### src/rtl/cmd_issuer.sv
// Command issuer: pops commands from the queue FIFO, drops NOPs, drains on BARRIER and
// dispatches everything else round-robin to N_PE processing elements. Optional: ISSUER_PERF_CNT_EN.
module cmd_issuer #(
   parameter int CMD_WIDTH = 248,
   parameter int N_PE      = 4,
   parameter int PE_IDX_W  = $clog2(N_PE)
) (
   input  logic                 i_clk,
   input  logic                 i_rstn,
   input  logic                 i_fifo_empty,
   input  logic [CMD_WIDTH-1:0] i_cmd,
   output logic                 o_read,
   output logic [CMD_WIDTH-1:0] o_cmd,
   output logic [N_PE-1:0]      o_pe_valid,
   input  logic [N_PE-1:0]      i_pe_ready,
   input  logic [N_PE-1:0]      i_pe_busy,
`ifdef ISSUER_PERF_CNT_EN
   output logic                 o_busy,
   output logic [31:0]          o_issue_cnt,
   output logic [31:0]          o_stall_cnt
`else
   output logic                 o_busy
`endif
);

   typedef enum logic [2:0] {S_IDLE, S_LOAD, S_ARB, S_ISSUE, S_DRAIN} state_t;

   localparam logic [3:0] OP_NOP     = 4'h0;
   localparam logic [3:0] OP_BARRIER = 4'hF;

   state_t                state_q, state_d;
   logic                  read_q, read_d;
   logic [CMD_WIDTH-1:0]  cmd_q, cmd_d;
   logic [N_PE-1:0]       pe_valid_q, pe_valid_d;
   logic [PE_IDX_W-1:0]   rr_q, rr_d;
   logic [PE_IDX_W-1:0]   sel_q, sel_d;
   logic                  busy_q;
   logic                  arb_hit;
   logic [PE_IDX_W-1:0]   arb_sel;
   logic                  xfer;
   int                    idx;

   function automatic logic [PE_IDX_W-1:0] next_ptr(input logic [PE_IDX_W-1:0] p);
      if (p == PE_IDX_W'(N_PE - 1)) return '0;
      return p + PE_IDX_W'(1);
   endfunction

   // First ready PE at or after rr_q, wrapping; only indices below N_PE are formed.
   always_comb begin
      arb_hit = 1'b0;
      arb_sel = rr_q;
      idx     = 0;
      for (int i = 0; i < N_PE; i++) begin
         idx = int'(rr_q) + i;
         if (idx >= N_PE) idx = idx - N_PE;
         if (!arb_hit && i_pe_ready[PE_IDX_W'(idx)]) begin
            arb_hit = 1'b1;
            arb_sel = PE_IDX_W'(idx);
         end
      end
   end

   assign xfer = (state_q == S_ISSUE) && i_pe_ready[sel_q];

   always_comb begin
      state_d    = state_q;
      read_d     = 1'b0;
      cmd_d      = cmd_q;
      pe_valid_d = pe_valid_q;
      rr_d       = rr_q;
      sel_d      = sel_q;
      case (state_q)
         S_IDLE: begin
            if (!i_fifo_empty) begin
               read_d  = 1'b1;
               state_d = S_LOAD;
            end
         end
         S_LOAD: begin
            // The pop strobe is visible during the first LOAD cycle; the word arrives one cycle later.
            if (!read_q) begin
               cmd_d = i_cmd;
               case (i_cmd[CMD_WIDTH-1 -: 4])
                  OP_NOP:     state_d = S_IDLE;
                  OP_BARRIER: state_d = S_DRAIN;
                  default:    state_d = S_ARB;
               endcase
            end
         end
         S_ARB: begin
            if (arb_hit) begin
               pe_valid_d          = '0;
               pe_valid_d[arb_sel] = 1'b1;
               sel_d               = arb_sel;
               state_d             = S_ISSUE;
            end
         end
         S_ISSUE: begin
            if (xfer) begin
               pe_valid_d = '0;
               rr_d       = next_ptr(sel_q);
               state_d    = S_IDLE;
            end
         end
         S_DRAIN: begin
            if (i_pe_busy == '0) state_d = S_IDLE;
         end
         default: state_d = S_IDLE;
      endcase
   end

   always_ff @(posedge i_clk or negedge i_rstn) begin
      if (!i_rstn) begin
         state_q    <= S_IDLE;
         read_q     <= 1'b0;
         cmd_q      <= '0;
         pe_valid_q <= '0;
         rr_q       <= '0;
         sel_q      <= '0;
         busy_q     <= 1'b0;
      end else begin
         state_q    <= state_d;
         read_q     <= read_d;
         cmd_q      <= cmd_d;
         pe_valid_q <= pe_valid_d;
         rr_q       <= rr_d;
         sel_q      <= sel_d;
         busy_q     <= (state_d != S_IDLE);
      end
   end

   assign o_read     = read_q;
   assign o_cmd      = cmd_q;
   assign o_pe_valid = pe_valid_q;
   assign o_busy     = busy_q;

`ifdef ISSUER_PERF_CNT_EN
   logic [31:0] issue_cnt_q, stall_cnt_q;
   logic        stall;

   assign stall = ((state_q == S_ARB) && !arb_hit) || ((state_q == S_ISSUE) && !xfer);

   always_ff @(posedge i_clk or negedge i_rstn) begin
      if (!i_rstn) begin
         issue_cnt_q <= '0;
         stall_cnt_q <= '0;
      end else begin
         if (xfer)  issue_cnt_q <= issue_cnt_q + 32'd1;
         if (stall) stall_cnt_q <= stall_cnt_q + 32'd1;
      end
   end

   assign o_issue_cnt = issue_cnt_q;
   assign o_stall_cnt = stall_cnt_q;
`endif

endmodule

### config.mk
export PLATFORM = ihp-sg13g2
export DESIGN_NAME = cmd_issuer
export DESIGN_NICKNAME = d
export VERILOG_FILES = /design/src/rtl/cmd_issuer.sv
export SDC_FILE = /design/constraint.sdc
export NUM_CORES = 1
export LEC_CHECK = 0
export BUFFER_PORTS_ARGS = -buffer_cell sg13g2_buf_2
export CORE_UTILIZATION = 43
export DETAILED_ROUTE_END_ITERATION = 8
export PLACE_DENSITY = 0.76
export SLEW_MARGIN = 10
export SYNTH_ARGS = -nofsm -noshare
export SYNTH_HDL_FRONTEND = slang
export SYNTH_SLANG_ARGS = --single-unit
### constraint.sdc
create_clock -name i_clk -period 1 [get_ports i_clk]
set_input_delay 0.05 -clock i_clk [delete_from_list [all_inputs] [get_ports i_clk]]
set_output_delay 0.05 -clock i_clk [all_outputs]
set_load 0.03 [all_outputs]
==> results.sh, run 1 <==
export IMPL_status="finished, violations left"
export IMPL_violations="negative setup slack"
export IMPL_period_share_pct=107
export IMPL_peakVddDrop_v=0.0148
export IMPL_hold_slack_ns=0.0809
export IMPL_die_h_um=244
export IMPL_synth_comb_area_leader="multiplexers"
export IMPL_drt_initial_drc_count=602
export IMPL_synth_top_area_cell="dfrbpq_1"
export IMPL_finalSetupTns_ns=-3.43
export IMPL_clockPowerShare_pct=18.0
export IMPL_crit_fanout=8
export IMPL_seqPwrFrac_pct=43.4
export IMPL_period_minus_slack_ns=1.07
export IMPL_synth_area_top_cells="dfrbpq_1 68%, mux2_1 24%, buf_8 3.3%"
export IMPL_worstHoldPathType="primary input to flip-flop"
export IMPL_slew_headroom_pct=90.7
export IMPL_synth_compound_area_share_pct=1.18
export IMPL_setup_slack_ns=-0.0691
export IMPL_synth_xor_area_share_pct=0
export IMPL_cts_sinks=261
export IMPL_switchingPower_mw=16.1
export IMPL_tapCellCount=0
export IMPL_num_antenna_cells=0
export IMPL_cp_end_kind="flip-flop"
export IMPL_vias_per_cell=5.88
export IMPL_syn_nets=881
export IMPL_area_growth_pct=64.6
export IMPL_drv_fanout=0
export IMPL_max_cap_violations=0
export IMPL_detail_route_antenna_nets=0
export IMPL_switching_share_pct=29.4
export IMPL_synthSimpleGateAreaFrac_pct=2.23
export IMPL_grt_overflow=0
export IMPL_path_class="flip-flop to flip-flop"
export IMPL_netlist_area_um2=18800
export IMPL_dp_hpwl_um=37300
export IMPL_drive_above_1_share_pct=42.8
export IMPL_finalSetupViolCount=183
export IMPL_grt_usage_pct=12.6
export IMPL_grt_max_degree=9
export IMPL_required_ns=1.17
export IMPL_vias=9087
export IMPL_cts_inserted_buffers=42
export IMPL_p_leak_nw=1180
export IMPL_ys_types=28
export IMPL_antenna_found_initial=0
export IMPL_syn_inst=622
export IMPL_grt_pass1_vias=9706
export IMPL_hold_violations=0
export IMPL_fmax_mhz=935
export IMPL_slew_viol_final=0
export IMPL_synthDominantCellAreaShare_pct=67.9
export IMPL_powerDensity_nw_per_um2=1760
export IMPL_synth_area_per_cell_um2=30.3
export IMPL_postLayoutCoreUtil_pct=71.4
export IMPL_wl_per_cell_um=39.0
export IMPL_ctsLongestPathBuffers=3
export IMPL_placed_cells=1230
export IMPL_dpl_worst_slack_ns=-0.0785
export IMPL_worst_slew_pin_slew_ns=0.233
export IMPL_dr_pass1_iters=4
export IMPL_grt_setup_unrepaired="yes"
export IMPL_fin_nets=1799
export IMPL_root_buffer="buf_8"
export IMPL_clock_latency_ns=0.30
export IMPL_seq_area_um2=12800
export IMPL_worstSetupStartpointType="flip-flop"
export IMPL_io_pins=513
export IMPL_synth_seq_cells=261
export IMPL_instances_no_fill=1546
export IMPL_synthMuxAreaShare_pct=24.3
export IMPL_io_buffers=512
export IMPL_arrival_ns=1.23
export IMPL_dieArea_um2=59700
export IMPL_grt_pass1_wl_um=83800
export IMPL_n_fill_cell=1500
export IMPL_initial_core_util_pct=43.4
export IMPL_ys_seq_area_share_pct=67.9
export IMPL_intPower_mw=38.6
export IMPL_gp_congestion=0.630
export IMPL_clk_pin_slew_ns=0.03
export IMPL_num_rows=55
export IMPL_core_area_um2=43400
export IMPL_die_w_um=244
export IMPL_ys_warnings_count=1
export IMPL_cts_tree="built"
export IMPL_skew_ns=0.0115
export IMPL_h_tree_depth=3
export IMPL_comb_power_share_pct=38.6
export IMPL_drc=0
export IMPL_wl_um=60300
export IMPL_multi_input_comb_area_um2=5230
## routing by layer
| layer | vias to the layer above | track usage [%] | wire (µm) |
|---|---|---|---|
| Metal1 | 4273 | - | - |
| Metal2 | 4587 | 32.0 | 32600 |
| Metal3 | 225 | 19.2 | 26200 |
| Metal4 | 2 | 0.542 | 1560 |
| Metal5 | - | 0 | 1 |
## Yosys cell counts
library cell  count
buf_16            2
buf_2             3
nor3_1            3
or3_1             2
or2_1             2
buf_4             4
or4_1             1
nand2_1           8
nor2_1            4
and4_1            1
nand4_1           1
a221oi_1          4
mux2_1          250
nand3b_1          1
dfrbpq_1        261
inv_1             7
nor2b_1           4
buf_8            26
mux4_1            1
nor2b_2           1
a22oi_1           1
nand2b_1          6
nand3_1           4
inv_2             1
nor4_1            3
o21ai_1          13
and2_1            4
a21oi_1           4
## layout by cell type (no fill, tap or decap), types with 2 or more instances in the layout
master         count
nor2_1             3
dfrbpq_2           2
buf_4             12
buf_16            49
or2_1              2
a21oi_1            4
and2_1             3
buf_8             48
nor3_1             3
buf_2            545
buf_1             56
o21ai_1           13
nand2b_1           6
nand3_1            4
or3_1              2
dlygate4sd3_1    249
nor2b_2            2
dfrbpq_1         259
nor4_1             3
inv_1              7
mux2_1           250
a221oi_1           4
nor2b_1            3
nand2_1            8
## final timing paths
kind / from / slack [ns] / cells past startpoint / end
max in group asynchronous: i_rstn / 0.54 / 4 / o_cmd[244]$_DFFE_PN0P_
min reg2reg: o_pe_valid[3]$_DFFE_PN0P_ / 0.30 / 2 / o_pe_valid[3]$_DFFE_PN0P_
max: state_q[0]$_DFF_PN0_ / -0.07 / 7 / o_cmd[36]$_DFFE_PN0P_
min: i_pe_ready[0] / 0.08 / 4 / rr_q[1]$_DFFE_PN0P_
min in group asynchronous: i_rstn / 0.09 / 2 / o_cmd[38]$_DFFE_PN0P_
max reg2reg: state_q[0]$_DFF_PN0_ / -0.07 / 7 / o_cmd[36]$_DFFE_PN0P_
## area by class of cell
type                       instances  share of cell area [%]
multi-input combinational        318                    16.9
inverter                           8                   0.146
sequential                       261                    41.2
timing repair buffer             909                    35.1
clock buffer                      50                    6.61
## sequential cells by signal, summed over array words and instances (netlist names)
signal and flops:
state_q 3, rr_q 2, o_cmd 248, o_busy 1
o_pe_valid 4, o_read 1, sel_q 2
## logic make-up (layout without fill, tap and decap cells)
group,Yosys count,after routing
AO/OA/AOI/OAI,22,22
buffers and inverters,43,967
flip-flops,261,261
multiplexers,251,251
AND/OR/NAND/NOR,45,45
## repair_timing
action / in CTS / in global routing
endpoints found under the hold margin: 250 / 0
setup buffers: 3 / 14
setup endpoints to repair: 218 / 215
resized for setup: 25 / 27
gates cloned: 0 / 0
hold buffers: 249 / 0
pin swaps: 1 / 5
## power groups by stage
stage,clock [mW],sequential (mW),combinational [mW]
2_1_floorplan,0,27.7,7.64
3_3_place_gp,0,23.4,18.3
3_5_place_dp,0,23.4,18.6
4_1_cts,9.72,23.4,19.8
5_1_grt,10.2,24.1,21.9
6_report,9.83,23.7,21.1
## through the flow
stage,power [mW],area [µm²]
floorplan,35.3,18800
global placement,41.7,24300
detailed placement,42.0,24300
CTS,52.9,30600
global route,56.2,31000
finish,54.7,31000
## worst max-delay path, cell delays in order (launching register included)
cell and delay [ns]:
dfrbpq_2 0.19, inv_2 0.03, or4_1 0.17, buf_4 0.10, buf_8 0.09, buf_8 0.09
buf_8 0.09, mux2_1 0.16
Note: power is estimated with default switching activity, not from simulation.
==> run 2, diff against run 1 <==
BUFFER_PORTS_ARGS = not set   (was -buffer_cell sg13g2_buf_2)
CORE_UTILIZATION = 46   (was 43)
DONT_BUFFER_PORTS = 1   (was not set)
PLACE_DENSITY = 0.66   (was 0.76)
==> run 2 against run 1 <==
  * The run ends with negative hold slack, max-fanout violations, negative setup slack unresolved
  * Sequential power is 24% higher
  * Wire length is 17% lower
  * Non-clock buffer count is 575 lower
  * Clock power is 1% lower
  * Die area is 5.6% lower
==> results.sh, run 2 (synthesis gave the netlist of run 1 again) <==
export IMPL_status="finished, violations left"
export IMPL_violations="negative hold slack, max-fanout violations, negative setup slack"
export IMPL_arrival_ns=1.32
export IMPL_drive_above_1_share_pct=12.5
export IMPL_grt_pass1_wl_um=61500
export IMPL_placed_cells=659
export IMPL_layout_common_cells="258 x dfrbpq_1, 251 x dlygate4sd3_1, 250 x mux2_1"
export IMPL_cts_inserted_buffers=42
export IMPL_final_common_cell="dfrbpq_1"
export IMPL_slew_viol_final=0
export IMPL_detail_route_antenna_nets=0
export IMPL_grt_max_degree=262
export IMPL_drv_fanout=1
export IMPL_route_metal3_wl_um=22500
export IMPL_area_growth_pct=37.6
export IMPL_period_share_pct=116
export IMPL_drt_initial_drc_count=597
export IMPL_antenna_found_initial=0
export IMPL_setup_slack_ns=-0.156
export IMPL_dr_pass1_iters=4
export IMPL_initial_core_util_pct=46.5
export IMPL_io_buffers=0
export IMPL_wl_um=49900
export IMPL_num_rows=53
export IMPL_tapCellCount=0
export IMPL_dieArea_um2=56300
export IMPL_core_area_um2=40500
export IMPL_metal2_length_um=26000
export IMPL_worst_slew_pin_slew_ns=0.828
export IMPL_finish_instance_area_um2=25900
export IMPL_cp_end_kind="flip-flop"
export IMPL_max_cap_violations=0
export IMPL_intPower_mw=35.9
export IMPL_instances_no_fill=971
export IMPL_clk_pin_slew_ns=0.03
export IMPL_path_class="flip-flop to flip-flop"
export IMPL_peakVddDrop_v=0.0239
export IMPL_worstSetupStartpointType="flip-flop"
export IMPL_h_tree_depth=3
export IMPL_hold_violations=24
export IMPL_period_minus_slack_ns=1.16
export IMPL_grt_pass1_vias=6699
export IMPL_switchingPower_mw=14.8
export IMPL_place_area_um2=18900
export IMPL_finalSetupViolCount=265
export IMPL_fin_nets=1224
export IMPL_postLayoutCoreUtil_pct=64.0
export IMPL_die_h_um=237
export IMPL_wl_metal4_um=1420
export IMPL_seqPwrFrac_pct=58.0
export IMPL_io_pins=513
export IMPL_gp_congestion=0.641
export IMPL_grt_setup_unrepaired="yes"
export IMPL_powerDensity_nw_per_um2=1960
export IMPL_p_leak_nw=1240
export IMPL_hold_slack_ns=-0.0809
export IMPL_root_buffer="buf_8"
export IMPL_clock_latency_ns=0.30
export IMPL_num_antenna_cells=0
export IMPL_dp_hpwl_um=31800
export IMPL_vias=6779
export IMPL_vias_per_cell=6.98
export IMPL_slew_headroom_pct=67.0
export IMPL_cts_sinks=261
export IMPL_crit_fanout=8
export IMPL_drc=0
export IMPL_ctsLongestPathBuffers=3
export IMPL_wl_per_cell_um=51.4
export IMPL_worstHoldPathType="primary input to async pin"
export IMPL_skew_ns=0.00795
export IMPL_grt_overflow=0
export IMPL_p_total_mw=50.8
export IMPL_largest_reg_flops=248
export IMPL_switching_share_pct=29.2
export IMPL_cts_tree="built"
export IMPL_comb_power_share_pct=22.9
export IMPL_clockPowerShare_pct=19.1
export IMPL_grt_usage_pct=9.84
export IMPL_fmax_mhz=865
export IMPL_die_w_um=237
export IMPL_required_ns=1.16
-- run 2: layout make-up --
| class | instances | area [µm²] |
|---|---|---|
| inverters | 8 | 45.4 |
| fillers | 1535 | 14600 |
| repair buffers | 334 | 5790 |
| multi-input cells | 318 | 5230 |
| flip-flops and latches | 261 | 12800 |
| clock buffers | 50 | 2050 |
-- run 2: per-stage QoR --
stage | setup slack, ns | setup TNS, ns | hold slack [ns]
4_1_cts | -0.140 | -14.50 | -0.137
5_1_grt | -0.212 | -32.41 | 0.00690
6_report | -0.156 | -19.68 | -0.0809
3_5_place_dp | -0.692 | -44.39 | 0.182
3_3_place_gp | -0.146 | -15.70 | 0.182
2_1_floorplan | 0.00506 | 0 | 0.147
-- run 2: what timing repair did --
action | 4_1_cts | 5_1_grt
hold buffers | 143 | 108
pin swaps | 3 | 4
setup buffers | 5 | 8
cloned | 0 | 0
gates resized for setup | 58 | 39
setup endpoints to repair | 229 | 243
endpoints found under the hold margin | 269 | 140
-- run 2: worst paths after layout --
check,start,to,cells after the start,slack (ns)
worst max-delay path,state_q[1]$_DFF_PN0_,o_cmd[37]$_DFFE_PN0P_,7,-0.16
max in group asynchronous,i_rstn,o_cmd[17]$_DFFE_PN0P_,1,-0.03
min in group i_clk,i_pe_ready[3],rr_q[1]$_DFFE_PN0P_,3,0
worst min-delay path,i_rstn,o_cmd[23]$_DFFE_PN0P_,0,-0.08
worst max register to register,state_q[1]$_DFF_PN0_,o_cmd[37]$_DFFE_PN0P_,7,-0.16
worst min register to register,o_cmd[110]$_DFFE_PN0P_,o_cmd[110]$_DFFE_PN0P_,1,0.35
-- run 2: power groups by stage --
| stage | logic, mW | clock network, mW | registers, mW |
|---|---|---|---|
| after floorplan | 7.64 | 0 | 27.7 |
| after global placement | 8.26 | 0 | 29.2 |
| after detailed placement | 8.72 | 0 | 29.2 |
| after CTS | 10.2 | 9.65 | 29.2 |
| after global routing | 12.3 | 10.1 | 29.8 |
| final | 11.6 | 9.71 | 29.4 |
-- run 2: layer usage --
layer | part of all wire [%] | track usage [%] | up-vias
Metal1 | - | - | 3128
Metal5 | 0.0020 | 0 | -
Metal3 | 45 | 16.1 | 161
Metal2 | 52 | 23.7 | 3488
Metal4 | 2.9 | 0.270 | 2
-- run 2: critical path, stage by stage, from the launching register on --
cell	delay (ns)
dfrbpq_2	0.18
or4_1	0.24
buf_1	0.10
buf_8	0.09
buf_16	0.08
buf_8	0.09
buf_8	0.09
mux2_1	0.16
==> run 3, diff against run 2 <==
CORE_UTILIZATION = 55   (was 46)
PLACE_DENSITY = 0.77   (was 0.66)
==> run 3 against run 2 <==
  * The run still ends with negative hold slack, max-fanout violations, negative setup slack unresolved
  * Maximum frequency rose by 4.8%
  * Flip-flop and latch count did not move
  * Clock power rose by 1%
  * Largest cell class unchanged
  * Largest power group unchanged
  * Highest routed layer is now Metal4
==> results.sh, run 3 (synthesis gave the netlist of run 1 again) <==
export IMPL_vias=7111
export IMPL_grt_usage_pct=12.3
export IMPL_fin_nets=1229
export IMPL_cp_common_cell="buf_16"
export IMPL_cts_sinks=261
export IMPL_finish_instance_area_um2=25900
export IMPL_n_fill_cell=909
export IMPL_area_growth_pct=37.5
export IMPL_worst_slew_pin_slew_ns=0.582
export IMPL_num_rows=48
export IMPL_num_antenna_cells=0
export IMPL_path_class="flip-flop to flip-flop"
export IMPL_grt_pass1_wl_um=65100
export IMPL_io_buffers=0
export IMPL_dpl_worst_slack_ns=-0.303
export IMPL_dr_pass1_iters=4
export IMPL_arrival_ns=1.27
export IMPL_antenna_found_initial=0
export IMPL_grt_max_degree=262
export IMPL_clock_latency_ns=0.30
export IMPL_wl_um=54200
export IMPL_worstHoldPathType="primary input to async pin"
export IMPL_violations="negative hold slack, max-fanout violations, negative setup slack"
export IMPL_vias_per_cell=7.29
export IMPL_die_w_um=220
export IMPL_grt_setup_unrepaired="yes"
export IMPL_ctsLongestPathBuffers=3
export IMPL_skew_ns=0.00792
export IMPL_slowest_stage="or4_1"
export IMPL_grt_pass1_vias=6641
export IMPL_dieArea_um2=48400
export IMPL_place_area_um2=18800
export IMPL_crit_fanout=7
export IMPL_largest_reg_flops=248
export IMPL_powerDensity_nw_per_um2=1970
export IMPL_drv_fanout=1
export IMPL_crit_path_cell_trace="or4_1 -> buf_8 -> buf_16 -> buf_16 -> buf_4 -> mux2_1"
export IMPL_cp_end_kind="flip-flop"
export IMPL_required_ns=1.16
export IMPL_cts_tree="built"
export IMPL_hold_violations=68
export IMPL_drc=0
export IMPL_die_h_um=220
export IMPL_io_pins=513
export IMPL_worstSetupStartpointType="flip-flop"
export IMPL_finalSetupViolCount=172
export IMPL_drive_above_1_share_pct=13.0
export IMPL_setup_slack_ns=-0.103
export IMPL_h_tree_depth=3
export IMPL_p_leak_nw=826
export IMPL_max_stage_delay_ns=0.26
export IMPL_clk_pin_slew_ns=0.03
export IMPL_cts_inserted_buffers=42
export IMPL_tapCellCount=0
export IMPL_period_minus_slack_ns=1.10
export IMPL_dp_hpwl_um=31600
export IMPL_layout_common_cells="257 x dfrbpq_1, 256 x dlygate4sd3_1, 250 x mux2_1"
export IMPL_status="finished, violations left"
export IMPL_grt_overflow=0
export IMPL_instances_no_fill=976
export IMPL_fmax_mhz=906
export IMPL_worstSetupStartpoint="state_q[1]$_DFF_PN0_"
export IMPL_placed_cells=652
export IMPL_postLayoutCoreUtil_pct=77.3
export IMPL_detail_route_antenna_nets=0
export IMPL_slew_viol_final=0
export IMPL_root_buffer="buf_8"
export IMPL_core_area_um2=33500
export IMPL_wl_per_cell_um=55.6
export IMPL_slew_headroom_pct=76.8
export IMPL_drt_initial_drc_count=543
export IMPL_gp_congestion=0.688
export IMPL_reg2reg_from="state_q[1]$_DFF_PN0_"
export IMPL_hold_slack_ns=-0.0948
export IMPL_final_common_cell="dfrbpq_1"
export IMPL_max_cap_violations=0
export IMPL_initial_core_util_pct=56.2
export IMPL_period_share_pct=110
export IMPL_peakVddDrop_v=0.0173
-- run 3: power breakdown --
group	switching (mW)	internal (mW)	total (mW)
registers	8.17	21.5	29.7
logic	3.92	7.70	11.6
clock network	3.29	6.52	9.82
-- run 3: worst paths after layout --
kind / end / slack, ns / cells after the start
max: o_cmd[102]$_DFFE_PN0P_ / -0.10 / 6
min: o_cmd[220]$_DFFE_PN0P_ / -0.09 / 0
max reg2reg: o_cmd[102]$_DFFE_PN0P_ / -0.10 / 6
min reg2reg: rr_q[0]$_DFFE_PN0P_ / 0.34 / 2
max in group asynchronous: o_cmd[39]$_DFFE_PN0P_ / 0.19 / 1
min in group i_clk: state_q[2]$_DFF_PN0_ / 0.04 / 3
-- run 3: stage by stage --
stage          setup TNS (ns)  power [mW]
2_1_floorplan               0        35.3
3_3_place_gp            -7.70        37.2
3_5_place_dp           -16.47        37.7
4_1_cts                 -5.43        48.7
5_1_grt                -17.33        52.3
6_report                -6.51        51.2
-- run 3: repair_timing --
item	CTS	global route
resized for setup	51	43
hold buffers	143	113
pin swaps	2	7
hold endpoints to repair	282	130
setup buffers	8	16
endpoints found under the setup margin	218	225
-- run 3: layout make-up --
type | instances | area (µm²) | area share (%)
Timing Repair Buffer | 339 | 5780 | 22.3
Inverter | 8 | 45.4 | 0.175
Multi-Input combinational cell | 318 | 5240 | 20.2
Clock buffer | 50 | 2050 | 7.91
Sequential cell | 261 | 12800 | 49.4
-- run 3: metal layers --
layer	routed length (µm)	vias up	GRT usage (%)	part of all wire, %
Metal1	-	3138	-	-
Metal2	27800	3727	29.8	51
Metal3	24600	246	20.3	45
Metal4	1770	0	0.227	3.3
Metal5	0	-	0	0
-- run 3: worst max-delay path, delay by kind of cell (launching register included) --
| kind | cells | cell delay [ns] |
|---|---|---|
| simple gates | 1 | 0.26 |
| buf+inv | 4 | 0.36 |
| mux | 1 | 0.18 |
| flops | 1 | 0.17 |
